**src/rtl/dmem_arbiter_if.sv**
```systemverilog
`default_nettype none
// ============================================================================
// Module   : dmem_arbiter_if
// Brief    : Lane request / data-memory port bundle for dmem_arbiter.
// Revision : 1.0 - initial release
// ============================================================================
interface dmem_arbiter_if #(
    parameter int CNT_W = 16
);
    logic              req0;
    logic              req1;
    logic              we0;
    logic              we1;
    logic [31:0]       addr0;
    logic [31:0]       addr1;
    logic [31:0]       wdata0;
    logic [31:0]       wdata1;
    logic              mem_we;
    logic [31:0]       mem_addr;
    logic [31:0]       mem_wdata;
    logic [31:0]       mem_rdata;
    logic [31:0]       rdata0;
    logic [31:0]       rdata1;
    logic              stallM;
    logic [CNT_W-1:0]  conflict_cnt;

    modport slave (
        input  req0, req1, we0, we1, addr0, addr1, wdata0, wdata1, mem_rdata,
        output mem_we, mem_addr, mem_wdata, rdata0, rdata1, stallM, conflict_cnt
    );

    modport master (
        output req0, req1, we0, we1, addr0, addr1, wdata0, wdata1, mem_rdata,
        input  mem_we, mem_addr, mem_wdata, rdata0, rdata1, stallM, conflict_cnt
    );
endinterface
`default_nettype wire

```
**src/rtl/dmem_arbiter.sv**
```systemverilog
`default_nettype none
// ============================================================================
// Module   : dmem_arbiter
// Brief    : Two-lane data-memory arbiter; serialises same-cycle accesses in
//            program order. Optional macro DMEM_ARB_STORE_FWD_EN forwards a
//            lane-0 store to a same-word lane-1 load without stalling.
// Revision : 1.0 - initial release
// ============================================================================
module dmem_arbiter #(
    parameter int CNT_W = 16
) (
    input  wire logic       clk,
    input  wire logic       reset,
    dmem_arbiter_if.slave   bus
);

    typedef enum logic [0:0] {
        IDLE   = 1'b0,
        SECOND = 1'b1
    } state_t;

    state_t             r_state;
    state_t             w_next;
    logic [31:0]        r_hold0;
    logic               r_we1;
    logic [31:0]        r_addr1;
    logic [31:0]        r_wdata1;
    logic [CNT_W-1:0]   r_cnt;

    logic               w_fwd;
    logic               w_capture;
    logic               w_mem_we;
    logic [31:0]        w_mem_addr;
    logic [31:0]        w_mem_wdata;
    logic [31:0]        w_rdata0;
    logic [31:0]        w_rdata1;
    logic               w_stall;

`ifdef DMEM_ARB_STORE_FWD_EN
    assign w_fwd = bus.we0 & ~bus.we1 & (bus.addr0[31:2] == bus.addr1[31:2]);
`else
    assign w_fwd = 1'b0;
`endif

    always_ff @(posedge clk or posedge reset) begin
        if (reset) begin
            r_state  <= IDLE;
            r_hold0  <= '0;
            r_we1    <= 1'b0;
            r_addr1  <= '0;
            r_wdata1 <= '0;
            r_cnt    <= '0;
        end else begin
            r_state <= w_next;
            if (w_capture) begin
                r_hold0  <= bus.mem_rdata;
                r_we1    <= bus.we1;
                r_addr1  <= bus.addr1;
                r_wdata1 <= bus.wdata1;
                if (r_cnt != {CNT_W{1'b1}}) begin
                    r_cnt <= r_cnt + 1'b1;
                end
            end
        end
    end

    // Outputs are forced quiet during reset so no stray write reaches memory.
    always_comb begin
        w_next      = r_state;
        w_capture   = 1'b0;
        w_mem_we    = 1'b0;
        w_mem_addr  = '0;
        w_mem_wdata = '0;
        w_rdata0    = '0;
        w_rdata1    = '0;
        w_stall     = 1'b0;
        if (!reset) begin
            case (r_state)
                IDLE: begin
                    if (bus.req0) begin
                        w_mem_we    = bus.we0;
                        w_mem_addr  = bus.addr0;
                        w_mem_wdata = bus.wdata0;
                        w_rdata0    = bus.mem_rdata;
                        if (bus.req1) begin
                            if (w_fwd) begin
                                w_rdata1 = bus.wdata0;
                            end else begin
                                w_stall   = 1'b1;
                                w_capture = 1'b1;
                                w_next    = SECOND;
                            end
                        end
                    end else if (bus.req1) begin
                        w_mem_we    = bus.we1;
                        w_mem_addr  = bus.addr1;
                        w_mem_wdata = bus.wdata1;
                        w_rdata1    = bus.mem_rdata;
                    end
                end
                SECOND: begin
                    w_mem_we    = r_we1;
                    w_mem_addr  = r_addr1;
                    w_mem_wdata = r_wdata1;
                    w_rdata0    = r_hold0;
                    w_rdata1    = bus.mem_rdata;
                    w_next      = IDLE;
                end
                default: begin
                    w_next = IDLE;
                end
            endcase
        end
    end

    assign bus.mem_we       = w_mem_we;
    assign bus.mem_addr     = w_mem_addr;
    assign bus.mem_wdata    = w_mem_wdata;
    assign bus.rdata0       = w_rdata0;
    assign bus.rdata1       = w_rdata1;
    assign bus.stallM       = w_stall;
    assign bus.conflict_cnt = r_cnt;

endmodule
`default_nettype wire

```
**src/flat_wrapper.sv**
```systemverilog
// flat-port wrapper written by rule: the top's interface ports become plain ports
module dmem_arbiter_flat 
#(
    parameter int CNT_W = 16
)
  (clk, reset, bus_req0, bus_req1, bus_we0, bus_we1, bus_addr0, bus_addr1, bus_wdata0, bus_wdata1, bus_mem_rdata, bus_mem_we, bus_mem_addr, bus_mem_wdata, bus_rdata0, bus_rdata1, bus_stallM, bus_conflict_cnt);
  dmem_arbiter_if #(.CNT_W(CNT_W)) bus_i ();
  input  wire logic clk;
  input  wire logic reset;
  input wire logic [$bits(bus_i.req0)-1:0] bus_req0;
  input wire logic [$bits(bus_i.req1)-1:0] bus_req1;
  input wire logic [$bits(bus_i.we0)-1:0] bus_we0;
  input wire logic [$bits(bus_i.we1)-1:0] bus_we1;
  input wire logic [$bits(bus_i.addr0)-1:0] bus_addr0;
  input wire logic [$bits(bus_i.addr1)-1:0] bus_addr1;
  input wire logic [$bits(bus_i.wdata0)-1:0] bus_wdata0;
  input wire logic [$bits(bus_i.wdata1)-1:0] bus_wdata1;
  input wire logic [$bits(bus_i.mem_rdata)-1:0] bus_mem_rdata;
  output wire logic [$bits(bus_i.mem_we)-1:0] bus_mem_we;
  output wire logic [$bits(bus_i.mem_addr)-1:0] bus_mem_addr;
  output wire logic [$bits(bus_i.mem_wdata)-1:0] bus_mem_wdata;
  output wire logic [$bits(bus_i.rdata0)-1:0] bus_rdata0;
  output wire logic [$bits(bus_i.rdata1)-1:0] bus_rdata1;
  output wire logic [$bits(bus_i.stallM)-1:0] bus_stallM;
  output wire logic [$bits(bus_i.conflict_cnt)-1:0] bus_conflict_cnt;
  assign bus_i.req0 = bus_req0;
  assign bus_i.req1 = bus_req1;
  assign bus_i.we0 = bus_we0;
  assign bus_i.we1 = bus_we1;
  assign bus_i.addr0 = bus_addr0;
  assign bus_i.addr1 = bus_addr1;
  assign bus_i.wdata0 = bus_wdata0;
  assign bus_i.wdata1 = bus_wdata1;
  assign bus_i.mem_rdata = bus_mem_rdata;
  assign bus_mem_we = bus_i.mem_we;
  assign bus_mem_addr = bus_i.mem_addr;
  assign bus_mem_wdata = bus_i.mem_wdata;
  assign bus_rdata0 = bus_i.rdata0;
  assign bus_rdata1 = bus_i.rdata1;
  assign bus_stallM = bus_i.stallM;
  assign bus_conflict_cnt = bus_i.conflict_cnt;
  dmem_arbiter #(.CNT_W(CNT_W)) u_core (.clk(clk), .reset(reset), .bus(bus_i));
endmodule
```
**config.mk**
```make
export PLATFORM = ihp-sg13g2
export DESIGN_NAME = dmem_arbiter_flat
export DESIGN_NICKNAME = d
export VERILOG_FILES = /design/src/rtl/dmem_arbiter_if.sv /design/src/rtl/dmem_arbiter.sv /design/src/flat_wrapper.sv
export SDC_FILE = /design/constraint.sdc
export NUM_CORES = 1
export LEC_CHECK = 0
export ABC_CLOCK_PERIOD_IN_PS = 5060
export BUFFER_PORTS_ARGS = -buffer_cell sg13g2_buf_2
export CORE_AREA = 17 17 173 176
export CTS_BUF_LIST = sg13g2_buf_8
export DETAILED_ROUTE_END_ITERATION = 10
export DIE_AREA = 0 0 190 193
export HOLD_SLACK_MARGIN = 0.12
export PLACE_DENSITY = 0.82
export SYNTH_ARGS = -nofsm -noshare
export SYNTH_HDL_FRONTEND = slang
export SYNTH_SLANG_ARGS = --single-unit
```
**constraint.sdc**
```tcl
create_clock -name clk -period 5.06 [get_ports clk]
set_input_delay 1.518 -clock clk [delete_from_list [all_inputs] [get_ports clk]]
set_output_delay 1.518 -clock clk [all_outputs]
set_load 0.02 [all_outputs]
```
**ihp-sg13g2_excerpts/config.mk**
```make
# Excerpt of ihp-sg13g2/config.mk
# A value set with ?= is a default, which the design's own settings replace.
export DONT_USE_CELLS += \
sg13g2_lgcp_1 \
sg13g2_sighold \
sg13g2_slgcp_1 \
sg13g2_dfrbp_2
export IO_PLACER_V ?= Metal2
export IO_PLACER_H ?= Metal3
export CORE_MARGIN ?= 17.5
export PLACE_DENSITY ?= 0.65
export MIN_ROUTING_LAYER    ?= Metal2
export MAX_ROUTING_LAYER    ?= Metal5
```
**ihp-sg13g2_excerpts/tech.lef**
```lef
# Excerpt of ihp-sg13g2/lef/sg13g2_tech.lef
LAYER Metal1
  TYPE ROUTING ;
  DIRECTION HORIZONTAL ;
  PITCH 0.42 ;
  WIDTH 0.16 ;
END Metal1
LAYER Metal2
  TYPE ROUTING ;
  DIRECTION VERTICAL ;
  PITCH 0.48 ;
  WIDTH 0.20 ;
END Metal2
LAYER Metal3
  TYPE ROUTING ;
  DIRECTION HORIZONTAL ;
  PITCH 0.42 ;
  WIDTH 0.20 ;
END Metal3
LAYER Metal4
  TYPE ROUTING ;
  DIRECTION VERTICAL ;
  PITCH 0.48 ;
  WIDTH 0.20 ;
END Metal4
LAYER Metal5
  TYPE ROUTING ;
  DIRECTION HORIZONTAL ;
  PITCH 0.42 ;
  WIDTH 0.20 ;
END Metal5
# Excerpt of ihp-sg13g2/lef/sg13g2_stdcell.lef
SITE CoreSite
  CLASS CORE ;
  SIZE 0.48 BY 3.78 ;
END CoreSite
```
**ihp-sg13g2_excerpts/setRC.tcl**
```tcl
# Excerpt of ihp-sg13g2/setRC.tcl
# Resistance in kohm and capacitance in pF, per um of wire. Final timing uses extracted values instead.
set_layer_rc -layer Metal2 -resistance 2.53519E-03 -capacitance 1.69121E-04
set_layer_rc -layer Metal3 -resistance 1.54329E-03 -capacitance 1.82832E-04
set_layer_rc -layer Metal4 -resistance 6.31424E-04 -capacitance 1.66454E-04
set_layer_rc -layer Metal5 -resistance 6.84051E-04 -capacitance 8.57431E-05
set_wire_rc -signal -resistance 2.07259E-03 -capacitance 1.73072E-04
set_wire_rc -clock -resistance 2.48603E-03 -capacitance 1.44812E-04
```
**ihp-sg13g2_excerpts/cells.lib**
```liberty
/* An excerpt, not the whole library; the values are those that the flow read. Cells: for some kinds
   of gate, the type with the most instances after synthesis of the first run. Some cells of the
   worst setup path after synthesis of the first run are included. Delay tables are given for some
   arcs of that path. Other cells, attributes and tables are omitted. */
/* ihp-sg13g2/lib/sg13g2_stdcell_typ_1p20V_25C.lib */
library (sg13g2_stdcell_typ_1p20V_25C) {
  delay_model : table_lookup;
  capacitive_load_unit (1,pf);
  leakage_power_unit : "1pW";
  time_unit : "1ns";
  voltage_unit : "1V";
  input_threshold_pct_fall : 50;
  input_threshold_pct_rise : 50;
  nom_temperature : 25;
  nom_voltage : 1.2;
  output_threshold_pct_fall : 50;
  output_threshold_pct_rise : 50;
  slew_lower_threshold_pct_fall : 20;
  slew_lower_threshold_pct_rise : 20;
  slew_upper_threshold_pct_fall : 80;
  slew_upper_threshold_pct_rise : 80;
  operating_conditions (sg13g2_stdcell_typ_1p20V_25C) {
    process : 1;
    temperature : 25;
    voltage : 1.2;
  }
  lu_table_template (TIMING_DELAY_7x7ds1) {
    variable_1 : input_net_transition;
    variable_2 : total_output_net_capacitance;
  }
  cell (sg13g2_a21oi_1) {
    area : 9.072;
    cell_leakage_power : 114.477;
    pin (Y) {
      direction : "output";
      function : "!((A1*A2)+B1)";
    }
    pin (A1) {
      direction : "input";
      capacitance : 0.00301392;
    }
    pin (A2) {
      direction : "input";
      capacitance : 0.00304949;
    }
    pin (B1) {
      direction : "input";
      capacitance : 0.00287829;
    }
  }
  cell (sg13g2_buf_2) {
    area : 9.072;
    pin (X) {
      direction : "output";
      function : "A";
      timing () {
        related_pin : "A";
        timing_sense : positive_unate;
        timing_type : combinational;
        cell_fall (TIMING_DELAY_7x7ds1) {
          index_1 ("0.0186, 0.0966, 0.174, 0.3294, 0.6408, 1.263, 2.5074");
          index_2 ("0.001, 0.0468, 0.078, 0.1296, 0.216, 0.36, 0.6");
          values ( \
            "0.0610477, 0.122568, 0.157706, 0.215185, 0.311077, 0.470558, 0.736255", \
            "0.0973287, 0.160149, 0.195372, 0.252816, 0.348678, 0.508213, 0.773823", \
            "0.121182, 0.185907, 0.221283, 0.278717, 0.374545, 0.533945, 0.799671", \
            "0.154834, 0.224317, 0.259635, 0.317004, 0.4127, 0.572011, 0.837483", \
            "0.200369, 0.278554, 0.314848, 0.371552, 0.466412, 0.625818, 0.890958", \
            "0.25536, 0.348347, 0.386094, 0.442896, 0.537948, 0.696205, 0.961124", \
            "0.323575, 0.436744, 0.478766, 0.539276, 0.635419, 0.794093, 1.05872" \
          );
        }
      }
    }
    pin (A) {
      direction : "input";
      capacitance : 0.00261926;
    }
  }
  cell (sg13g2_dfrbpq_1) {
    area : 48.9888;
    cell_leakage_power : 510.516;
    pin (Q) {
      direction : "output";
      function : "IQ";
    }
    pin (CLK) {
      direction : "input";
      capacitance : 0.00276968;
    }
    pin (D) {
      direction : "input";
      capacitance : 0.00141962;
    }
    pin (RESET_B) {
      direction : "input";
      capacitance : 0.00508666;
    }
    ff (IQ,IQN) {
      clear : "RESET_B'";
      clocked_on : "CLK";
      next_state : "D";
    }
  }
  cell (sg13g2_mux2_1) {
    area : 18.144;
    cell_leakage_power : 246.339;
    pin (X) {
      direction : "output";
      function : "(!S*A0)+(S*A1)";
    }
    pin (A0) {
      direction : "input";
      capacitance : 0.00278055;
    }
    pin (A1) {
      direction : "input";
      capacitance : 0.00288461;
    }
    pin (S) {
      direction : "input";
      capacitance : 0.00505031;
    }
  }
  cell (sg13g2_nor2_1) {
    area : 7.2576;
    cell_leakage_power : 82.9235;
    pin (Y) {
      direction : "output";
      function : "!(A+B)";
    }
    pin (A) {
      direction : "input";
      capacitance : 0.00304068;
    }
    pin (B) {
      direction : "input";
      capacitance : 0.00291906;
    }
  }
  cell (sg13g2_nor2b_1) {
    area : 9.072;
    pin (Y) {
      direction : "output";
      function : "!(A+!B_N)";
      timing () {
        related_pin : "A";
        timing_sense : negative_unate;
        timing_type : combinational;
        cell_rise (TIMING_DELAY_7x7ds1) {
          index_1 ("0.0186, 0.0966, 0.174, 0.3294, 0.6408, 1.263, 2.5074");
          index_2 ("0.001, 0.0234, 0.039, 0.0648, 0.108, 0.18, 0.3");
          values ( \
            "0.035322, 0.168088, 0.258256, 0.406608, 0.655046, 1.06863, 1.75833", \
            "0.0582541, 0.20336, 0.293643, 0.442558, 0.691437, 1.1055, 1.79641", \
            "0.0706163, 0.236802, 0.328509, 0.477004, 0.725775, 1.13966, 1.83025", \
            "0.0874777, 0.29499, 0.396034, 0.549591, 0.798989, 1.21307, 1.90281", \
            "0.110197, 0.382883, 0.507566, 0.682776, 0.945476, 1.363, 2.05223", \
            "0.139934, 0.503086, 0.664438, 0.88547, 1.19399, 1.64713, 2.34657", \
            "0.178388, 0.659803, 0.878622, 1.17002, 1.56731, 2.11396, 2.89765" \
          );
        }
      }
    }
    pin (A) {
      direction : "input";
      capacitance : 0.00292348;
    }
    pin (B_N) {
      direction : "input";
      capacitance : 0.00226593;
    }
  }
}
```
* Use of the excerpt's cells after synthesis of the first run *
cells by type
  library cell                   number  area of all instances (µm²)
  dfrbpq_1                       114     5584.7
  a21oi_1                        100     907.2
  mux2_1                         99      1796.3
  nor2_1                         53      384.7
  nor2b_1                        25      226.8
  buf_2                          7       63.5
  types not in the excerpt (19)  331     3203.0
  all cells                      729     12166.2

* Worst setup path after synthesis of the first run, arc by arc *
Ideal clock, no wire load.

start of the path
  path kind = input -> output
  input arrival = 1.5180 ns

arc by arc
  library cell  timing arc  transitions   input slew (ns)  fanout  output load (pF)  arc delay (ns)  arrival at the output (ns)
  buf_2         A to X      fall to fall  0.0000           6       0.0152            0.0714          1.5894
  nor2b_1       A to Y      fall to rise  0.0358           2       0.0053            0.0663          1.6557
  buf_1         A to X      rise to rise  0.0652           10      0.0289            0.1510          1.8067
  buf_2         A to X      rise to rise  0.1260           10      0.0292            0.1469          1.9535
  a221oi_1      B1 to Y     rise to fall  0.0723           1       0.0028            0.0757          2.0292
  nor3_1        C to Y      fall to rise  0.0830           1       0.0200            0.2491          2.2784

end of the path
  arrival time = 2.2784 ns
  data required time = 3.5420 ns
  slack = 1.2636 ns

==> results of run 1 <==
-- registers in the layout, indices dropped and copies added (netlist names) --
register / cells
u_core.r_hold0: 32
u_core.r_we1: 1
u_core.r_state: 1
u_core.r_addr1: 32
u_core.bus.conflict_cnt: 16
u_core.r_wdata1: 32
-- power groups by stage --
stage	Clock, mW	Combinational [mW]	Sequential [mW]
after global placement	0	0.447	1.54
final	1.05	0.458	1.54
after global routing	1.10	0.496	1.55
after detailed placement	0	0.455	1.54
after CTS	1.05	0.460	1.54
after floorplan	0	0.277	1.53
-- cell families (layout without fill, tap and decap cells) --
family	count (synthesis)	after routing	share of synthesized area (%)
mux	99	99	14.76
buf+inv	101	508	6.547
compound gates	154	154	12.86
xor+xnor	6	6	0.7158
simple gates	255	255	19.21
flops	114	114	45.90
-- layout by cell type (no fill, tap or decap) --
cell	Yosys	layout
buf_2	7	312
dfrbpq_1	114	114
a21oi_1	100	100
mux2_1	99	99
buf_1	47	99
nor2_1	53	53
nand2_1	52	52
buf_8	2	49
inv_1	34	48
nand3b_1	46	46
and2_1	38	38
a22oi_1	32	32
nor2b_1	25	25
nor3_1	21	21
a221oi_1	19	19
nand4_1	7	7
xnor2_1	6	6
nand3_1	5	5
and4_1	4	4
a21o_1	2	2
nand2b_1	2	2
or2_1	1	1
nor4_2	1	1
o21ai_1	1	1
-- routing by layer --
metal / GRT usage, % / vias to the layer above
Metal5: 0 / -
Metal4: 0.4945 / 3
Metal3: 16.64 / 127
Metal2: 28.10 / 3139
Metal1: - / 3447
-- worst max-delay path: cells and delay by family --
kind,cells,cell delay [ns]
and+or+nand+nor,4,0.69
buffers and inverters,4,0.57
-- layout make-up --
type | instances | share of cell area (%)
multi-input combinational | 514 | 35.42
sequential | 114 | 34.18
timing repair buffer | 411 | 21.72
clock buffer | 49 | 7.075
inverter | 34 | 1.133
clock inverter | 14 | 0.4665
-- per-stage QoR --
stage	worst slack [ns]	power [mW]	instance area, µm²
floorplan	0.9805	1.810	12170
global placement	0.8408	1.985	15100
detailed placement	0.7520	1.997	15100
CTS	0.7405	3.048	16340
global route	0.5877	3.151	16340
finish	0.7620	3.042	16340
-- worst max-delay path by stage --
stage,to,slack (ns),depth (start not counted)
2_1_floorplan,u_core.bus.conflict_cnt[0]$_DFFE_PP0P_,0.98,4
3_3_place_gp,bus_mem_addr[9],0.84,10
3_5_place_dp,bus_rdata1[15],0.75,8
4_1_cts,bus_rdata1[5],0.74,8
5_1_grt,bus_rdata1[5],0.59,8
6_report,bus_rdata1[5],0.76,8
==> metrics.yaml, run 1 <==
min_to: "u_core.bus.conflict_cnt[6]$_DFFE_PP0P_"
hp-class: "flop to flop"
yosys-top-cells-area: "dfrbpq_1 (46%), mux2_1 (15%), a21oi_1 (7.5%)"
tap_cells: 0
rows: 41
diodes: 0
clock_sink_count: 114
p_per_area_mw_per_mm2: 186.2
layout.cells.non_filler: 1136
netlist_top_cells_count: "dfrbpq_1 (114), a21oi_1 (100), mux2_1 (99), nor2_1 (53), nand2_1 (52)"
gp_congestion: 0.5830
report.final.slew_viol_count: 0
violations: "fanout limit"
drt_iter0_markers: 514
status: "finished, violations left"
wl_um: 31420
cts-root-buf: "buf_8"
n_fill_cell: 1197
critPathKind: "input port to output port"
syn_to_final_growth_pct: 34.27
pwr-share-seq_pct: 50.5
layout-drive-gt1-share_pct: 31.87
cts_tree: "built"
cts_setup_buffers: 0
r2r_slack_ns: 3.08
syn_nets: 895
path_max_fanout: 8
crit_path_cell_trace: "buf_2 -> nor2b_1 -> nor2_1 -> nor2_1 -> buf_1 -> buf_1 -> and2_1 -> buf_2"
swShare_pct: 21.07
synth_top_cell_area_share_pct: 45.90
cts_hold_buffers: 0
dieWidth_um: 190
clk_pin_slew_ns: 0.02
clkPwrFrac_pct: 34.5
cp.arrival_ns: 2.78
ioPinCount: 312
dieArea_mm2: 0.03667
p_leak_nw: 600.3
antenna_found_initial: 0
grt_usage_pct: 10.94
route.metal3.wl_um: 13430
p_int_mw: 2.401
avgSynthCellArea_um2: 16.69
yosysUniqueCellTypes: 25
fmax_mhz: 232.7
final_util_pct: 67.78
setup_violations: 0
finalHoldViolCount: 0
worstMarginPinSlew_ns: 0.3272
routed_via_density: 5.912
vdd_drop_max_mv: 2.010
syn_inst: 729
power_frac_comb_pct: 15.1
yosysWarnings: 1
r2r-end: "u_core.r_addr1[18]$_DFFE_PP0P_"
ant_nets: 0
endpoint_kind: "output port"
core_area_mm2: 0.02410
timing.rr.start: "u_core.r_state$_DFFE_PP0N_"
fin_tns_setup_ns: 0
wire_per_inst_um: 27.66
finalClockSkew_ns: 0.005891
grt_max_degree: 17
cp-start-kind: "input port"
initial_utilization_pct: 50.48
dpl.hpwl_um: 25110
h-tree-depth: 5
netlist_area_mm2: 0.01217
worstHoldPathCells: 1
ys.flop_type: "dfrbpq_1"
final_nets: 1290
vias: 6716
synth-seq-area-share_pct: 45.90
rsz0062_at_grt: "false"
wl_metal2_um: 17090
synth.most_common_cell: "dfrbpq_1"
slew_headroom_pct: 86.95
multiInputGateArea_mm2: 0.005786
io_buffers: 311
cts_resized: 0
dr.pass1.iters: 5
clk_latency_ns: 0.29
p_sw_mw: 0.6409
ys_seq_elements: 114
critPathLaunch: "bus_req1"
dieHeight_um: 193
highest_layer: "Metal5"
seq_area_mm2: 0.005585
drc: 0
wl_metal4_um: 883
clockBufferDepth: 3
cp.required_ns: 3.54
min_period_ns: 4.298
grt_overflow: 0
yosys.area.top_type: "dfrbpq_1"
whs_ns: 0.2979
cts_made_buffers: 49
fin_crit_sh_pct: 84.94
place_inst: 1073
drv_fanout: 1
r2r_cells: 7
drv_cap: 0
cpPeakStageDelay_ns: 0.31
hold_start: "u_core.bus.conflict_cnt[6]$_DFFE_PP0P_"
grt_pass1_wl_um: 46630
grt_pass1_vias: 6880
slowest_stage: "nor2b_1"
Note: power is estimated with default switching activity, not from simulation.
==> inputs of run 2 (changes only) <==
ABC_AREA = 1   (was default)
ABC_CLOCK_PERIOD_IN_PS = 4300   (was 5060)
CORE_AREA = 17 17 171 174   (was 17 17 173 176)
DIE_AREA = 0 0 188 191   (was 0 0 190 193)
PLACE_DENSITY = 0.81   (was 0.82)
clock period = 4.3 ns   (was 5.06 ns; I/O delays follow)
==> metrics.yaml, run 2 <==
status: "finished, violations left"  # unchanged
violations: "fanout limit"  # unchanged
pre_cts_slack_ns: 0.6517  # was 0.7520 ns
min_period_ns: 3.702
worstMarginPinSlew_ns: 0.4015  # was 0.3272 ns
dieWidth_um: 188  # was 190 µm
n_fill_cell: 1207  # was 1197
layout_commonest_cell: "buf_2"  # unchanged
h-tree-depth: 5  # unchanged
yosys.area.top_type: "dfrbpq_1"  # unchanged
syn_to_final_growth_pct: 37.03  # was 34.27%
cts_tree: "built"  # unchanged
dieHeight_um: 191  # was 193 µm
vias: 6909  # was 6716
routed_via_density: 5.875  # was 5.912
wire_per_inst_um: 26.88  # was 27.66 µm
drt_iter0_markers: 355  # was 514
tap_cells: 0  # unchanged
grt_pass1_vias: 6971  # was 6880
dpl.hpwl_um: 25520  # was 25110 µm
gp_congestion: 0.6134  # was 0.5830
diodes: 0  # unchanged
final_nets: 1330  # was 1290
initial_utilization_pct: 49.01  # was 50.48%
seq_area_mm2: 0.005585  # unchanged
drv_cap: 0  # unchanged
clk_latency_ns: 0.30  # was 0.29 ns
ys.flop_type: "dfrbpq_1"  # unchanged
grt_pass1_wl_um: 47840  # was 46630 µm
slew_headroom_pct: 83.99  # was 86.95%
path_max_fanout: 8  # unchanged
whs_ns: 0.2879  # was 0.2979 ns
endpoint_kind: "output port"  # unchanged
yosysWarnings: 1  # unchanged
core_area_mm2: 0.02380  # was 0.02410 mm²
synth_compound_area_share_pct: 16.70  # was 12.86%
syn_inst: 760  # was 729
power_mw: 3.524  # was 3.042 mW
p_leak_nw: 605.4  # was 600.3 nW
syn_nets: 926  # was 895
synth_comb_area_leader: "compound AO/OA/AOI/OAI gates"  # was simple AND/OR/NAND/NOR gates
final_area_mm2: 0.01599  # was 0.01634 mm²
cp.required_ns: 3.01  # was 3.54 ns
fmax_mhz: 270.1
clk_pin_slew_ns: 0.02  # about the same
p_per_area_mw_per_mm2: 220.4  # was 186.2 mW/mm²
setup_slack_ns: 0.5977  # was 0.7620 ns
io_buffers: 311  # unchanged
cp-start-kind: "input port"  # unchanged
synth.area.mux_share_pct: 10.11  # was 14.76%
ys_seq_elements: 114  # unchanged
setup_violations: 0  # unchanged
critPathKind: "input port to output port"  # unchanged
synthSimpleGateAreaFrac_pct: 16.16  # was 19.21%
rows: 41  # unchanged
clockBufferDepth: 3  # unchanged
final_cell_mix: "buf_2 (312), nand2_1 (114), dfrbpq_1 (114), buf_1 (106), inv_1 (90)"  # was buf_2 (312), dfrbpq_1 (114), a21oi_1 (100), mux2_1 (99), buf_1 (99)
synth_top_cell_area_share_pct: 47.88  # was 45.90%
grt_overflow: 0  # unchanged
synth_xor_area_share_pct: 0.9955  # was 0.7158%
report.final.slew_viol_count: 0  # unchanged
rsz0062_at_grt: "false"  # unchanged
ioPinCount: 312  # unchanged
finalHoldViolCount: 0  # unchanged
synth-seq-area-share_pct: 47.88  # was 45.90%
grt_max_degree: 17  # unchanged
placement.cell_area_mm2: 0.01475  # was 0.01510 mm²
fin_crit_sh_pct: 86.10
cp.arrival_ns: 2.41  # was 2.78 ns
cts-root-buf: "buf_8"  # unchanged
ant_nets: 0  # unchanged
drv_fanout: 1  # unchanged
cts_made_buffers: 49  # unchanged
avgSynthCellArea_um2: 15.35  # was 16.69 µm²
yosys-top-cells-area: "dfrbpq_1 (48%), mux2_1 (10%), nand2_1 (7.1%)"  # was dfrbpq_1 (46%), mux2_1 (15%), a21oi_1 (7.5%)
dr.pass1.iters: 4  # was 5
drc: 0  # unchanged
cts_resized: 0  # unchanged
reg_top3: "u_core.r_addr1 (32), u_core.r_hold0 (32), u_core.r_wdata1 (32)"  # unchanged
vdd_drop_max_mv: 3.429  # was 2.010 mV
wl_um: 31610  # was 31420 µm
layout-drive-gt1-share_pct: 31.38  # was 31.87%
netlist_area_mm2: 0.01167  # was 0.01217 mm²
dieArea_mm2: 0.03591  # was 0.03667 mm²
yosysUniqueCellTypes: 21  # was 25
hp-class: "flop to flop"  # unchanged
cts_hold_buffers: 0  # unchanged
multiInputGateArea_mm2: 0.005131  # was 0.005786 mm²
finalClockSkew_ns: 0.007542  # was 0.005891 ns
clock_sink_count: 114  # unchanged
antenna_found_initial: 0  # unchanged
netlist_top_cells_count: "dfrbpq_1 (114), nand2_1 (114), inv_1 (76), a21oi_1 (69), o21ai_1 (68)"  # was dfrbpq_1 (114), a21oi_1 (100), mux2_1 (99), nor2_1 (53), nand2_1 (52)
fin_tns_setup_ns: 0  # unchanged
cts_setup_buffers: 0  # unchanged
grt_usage_pct: 11.47  # was 10.94%
-- run 2: changes by cell type after synthesis, moves of 33 or more --
cell      delta
a22oi_1     +33
and2_1      -38
inv_1       +42
mux2_1      -34
nand2_1     +62
nand3_1     +61
nand3b_1    -46
nor2_1      -49
o21ai_1     +67
-- run 2: stage by stage --
step	utilization, %	cells
floorplan	-	760
global placement	61.98	1113
detailed placement	61.98	1113
CTS	67.16	1176
global route	67.16	1176
finish	67.16	1176
-- run 2: area by class of cell --
type / instances / area share (%)
inverter: 77 / 2.656
multi-input combinational: 503 / 32.10
clock inverter: 14 / 0.4767
sequential: 114 / 34.93
clock buffer: 49 / 7.230
timing repair buffer: 419 / 22.61
-- run 2: cells by family after synthesis --
kind of cell | Yosys count
flops | 114
mux | 65
buf+inv | 143
compound gates | 202
xor+xnor | 8
simple gates | 228
-- run 2: critical path, stage by stage --
cell     delay, ns
buf_2         0.05
inv_1         0.05
nor2_1        0.16
buf_1         0.20
buf_1         0.16
buf_1         0.19
a22oi_1       0.09
a21oi_1       0.09
buf_2         0.12
-- run 2: power by group --
part	internal (mW)	switching, mW	total, mW
Sequential	1.70	0.0848	1.79
Combinational	0.236	0.278	0.514
Clock	0.841	0.382	1.22
Total	2.78	0.745	3.52
-- run 2: final timing paths --
| kind | end | cells after the start | slack, ns | start |
|---|---|---|---|---|
| worst max-delay path | bus_mem_wdata[29] | 9 | 0.60 | bus_req0 |
| worst min-delay path | u_core.r_hold0[25]$_DFFE_PP0P_ | 2 | 0.29 | u_core.r_hold0[25]$_DFFE_PP0P_ |
| worst max register to register | u_core.r_addr1[6]$_DFFE_PP0P_ | 9 | 2.02 | u_core.r_state$_DFFE_PP0N_ |
| worst min register to register | u_core.r_hold0[25]$_DFFE_PP0P_ | 2 | 0.29 | u_core.r_hold0[25]$_DFFE_PP0P_ |
| max in group asynchronous | u_core.r_wdata1[2]$_DFFE_PP0P_ | 7 | 1.83 | reset |
| min in group asynchronous | u_core.r_hold0[18]$_DFFE_PP0P_ | 3 | 1.48 | reset |
-- run 2: per-layer routing --
layer / part of all wire, % / GRT usage, % / vias to the layer above / wire length [µm]
Metal5: 0.013 / 0 / - / 4
Metal4: 3.8 / 0.1265 / 2 / 1210
Metal3: 45 / 18.17 / 207 / 14240
Metal2: 51 / 28.96 / 3162 / 16160
Metal1: - / - / 3538 / -
==> inputs of run 3 (changes only) <==
CTS_BUF_LIST = sg13g2_buf_16   (was sg13g2_buf_8)
==> metrics.yaml, run 3 (same netlist as run 2, synthesis figures left out) <==
whs_ns: 0.2881  # was 0.2879 ns
p_leak_nw: 577.3  # was 605.4 nW
dieArea_mm2: 0.03591  # unchanged
grt_max_degree: 17  # unchanged
p_int_mw: 3.596  # was 2.778 mW
worstMarginPinSlew_ns: 0.4116  # was 0.4015 ns
dieWidth_um: 188  # unchanged
finalClockSkew_ns: 0.009228  # was 0.007542 ns
wire_per_inst_um: 27.61  # was 26.88 µm
path_common_cell: "buf_1"  # unchanged
slew_headroom_pct: 83.58  # was 83.99%
crit_path_cell_trace: "buf_2 -> inv_1 -> nor2_1 -> buf_1 -> buf_1 -> buf_1 -> nand3_1 -> o21ai_1 -> buf_2"  # was buf_2 -> inv_1 -> nor2_1 -> buf_1 -> buf_1 -> buf_1 -> a22oi_1 -> a21oi_1 -> buf_2
final_cell_mix: "buf_2 (312), nand2_1 (114), dfrbpq_1 (114), buf_1 (106), inv_1 (90)"  # unchanged
drc: 0  # unchanged
cpPeakStageDelay_ns: 0.19  # was 0.20 ns
slowest_stage: "buf_1"  # unchanged
drv_fanout: 1  # unchanged
core_area_mm2: 0.02380  # unchanged
multiInputGateArea_mm2: 0.005131  # unchanged
setup_violations: 0  # unchanged
power_frac_comb_pct: 11.5  # was 14.6%
placement.cell_area_mm2: 0.01475  # unchanged
cts_resized: 0  # unchanged
clockBufferDepth: 3  # unchanged
path_max_fanout: 8  # unchanged
grt_overflow: 0  # unchanged
drv_cap: 0  # unchanged
cp-start-kind: "input port"  # unchanged
fin_crit_sh_pct: 85.85  # was 86.10%
cts-root-buf: "buf_16"  # was buf_8
fmax_mhz: 270.9  # was 270.1 MHz
h-tree-depth: 5  # unchanged
clk_latency_ns: 0.28  # was 0.30 ns
ant_nets: 0  # unchanged
reg_top3: "u_core.r_addr1 (32), u_core.r_hold0 (32), u_core.r_wdata1 (32)"  # unchanged
ioPinCount: 312  # unchanged
cts_hold_buffers: 0  # unchanged
gp_congestion: 0.6134  # unchanged
cp.arrival_ns: 2.40  # was 2.41 ns
endpoint_kind: "output port"  # unchanged
antenna_found_initial: 0  # unchanged
cts_tree: "built"  # unchanged
dr.pass1.iters: 4  # unchanged
hp-class: "flop to flop"  # unchanged
vias: 6969  # was 6909
layout_commonest_cell: "buf_2"  # unchanged
io_buffers: 311  # unchanged
pwr-share-seq_pct: 39.9  # was 50.7%
p_per_area_mw_per_mm2: 263.1  # was 220.4 mW/mm²
seq_area_mm2: 0.005585  # unchanged
clkPwrFrac_pct: 48.6  # was 34.7%
p_sw_mw: 0.8899  # was 0.7445 mW
rsz0062_at_grt: "false"  # unchanged
drt_iter0_markers: 354  # was 355
dpl.hpwl_um: 25520  # unchanged
grt_usage_pct: 11.79  # was 11.47%
fin_tns_setup_ns: 0  # unchanged
layout-drive-gt1-share_pct: 31.38  # unchanged
critPathKind: "input port to output port"  # unchanged
cpLargestDelayFamily: "buffers and inverters"  # unchanged
status: "finished, violations left"  # unchanged
report.final.slew_viol_count: 0  # unchanged
n_fill_cell: 1094  # was 1207
wl_um: 32470  # was 31610 µm
clk_pin_slew_ns: 0.02  # about the same
final_nets: 1330  # unchanged
min_period_ns: 3.691  # was 3.702 ns
diodes: 0  # unchanged
initial_utilization_pct: 49.01  # unchanged
rows: 41  # unchanged
grt_pass1_vias: 7032  # was 6971
worst-path-buf-inv: 6  # unchanged
vdd_drop_max_mv: 5.534  # was 3.429 mV
dieHeight_um: 191  # unchanged
clock_sink_count: 114  # unchanged
swShare_pct: 19.84  # was 21.13%
final_area_mm2: 0.01705  # was 0.01599 mm²
cp.required_ns: 3.01  # about the same
cts_setup_buffers: 0  # unchanged
violations: "fanout limit"  # unchanged
grt_pass1_wl_um: 48980  # was 47840 µm
routed_via_density: 5.926  # was 5.875
tap_cells: 0  # unchanged
finalHoldViolCount: 0  # unchanged
cts_made_buffers: 49  # unchanged
syn_to_final_growth_pct: 46.17  # was 37.03%
[run 3: cell types whose count changed in the layout (fill, tap and decap cells not counted)]
cell	delta
buf_16	+49
buf_8	-49
[run 3: final timing paths]
path / from / endpoint / slack (ns) / cells after the start
max: bus_req0 / bus_rdata0[2] / 0.61 / 9
max reg2reg: u_core.r_state$_DFFE_PP0N_ / u_core.r_addr1[6]$_DFFE_PP0P_ / 2.03 / 9
min: u_core.r_hold0[0]$_DFFE_PP0P_ / u_core.r_hold0[0]$_DFFE_PP0P_ / 0.29 / 2
min reg2reg: u_core.r_hold0[0]$_DFFE_PP0P_ / u_core.r_hold0[0]$_DFFE_PP0P_ / 0.29 / 2
min in group asynchronous: reset / u_core.r_hold0[18]$_DFFE_PP0P_ / 1.51 / 3
max in group asynchronous: reset / u_core.r_wdata1[2]$_DFFE_PP0P_ / 1.82 / 7
[run 3: stage by stage]
step                      cells  setup slack [ns]  utilization [%]  power (mW)
after floorplan             760            0.1653                -       2.079
after global placement     1113            0.6908            61.98       2.289
after detailed placement   1113            0.6517            61.98       2.303
after CTS                  1176            0.6468            71.64       4.498
after global routing       1176            0.5399            71.64       4.621
final                      1176            0.6086            71.64       4.486
[run 3: routing by layer]
metal   track usage, %  routed length, µm  vias up
Metal1               -                  -     3538
Metal2           30.02              16760     3224
Metal3           18.38              14470      207
Metal4          0.2656               1245        0
Metal5               0                  0        -
[run 3: tightest hold or removal path, cell delays in order (launching register included)]
cell	delay [ns]
dfrbpq_1	0.17
nand2_1	0.04
o21ai_1	0.04
[run 3: power groups by stage]
stage          combinational (mW)  clock (mW)  sequential (mW)
2_1_floorplan               0.306           0             1.77
3_3_place_gp                0.497           0             1.79
3_5_place_dp                0.511           0             1.79
4_1_cts                     0.516        2.19             1.79
5_1_grt                     0.564        2.25             1.81
6_report                    0.517        2.18             1.79
[run 3: layout make-up]
type,count,area share [%]
sequential,114,32.75
multi-input combinational,503,30.09
timing repair buffer,419,21.19
clock buffer,49,13.03
inverter,77,2.490
clock inverter,14,0.4469
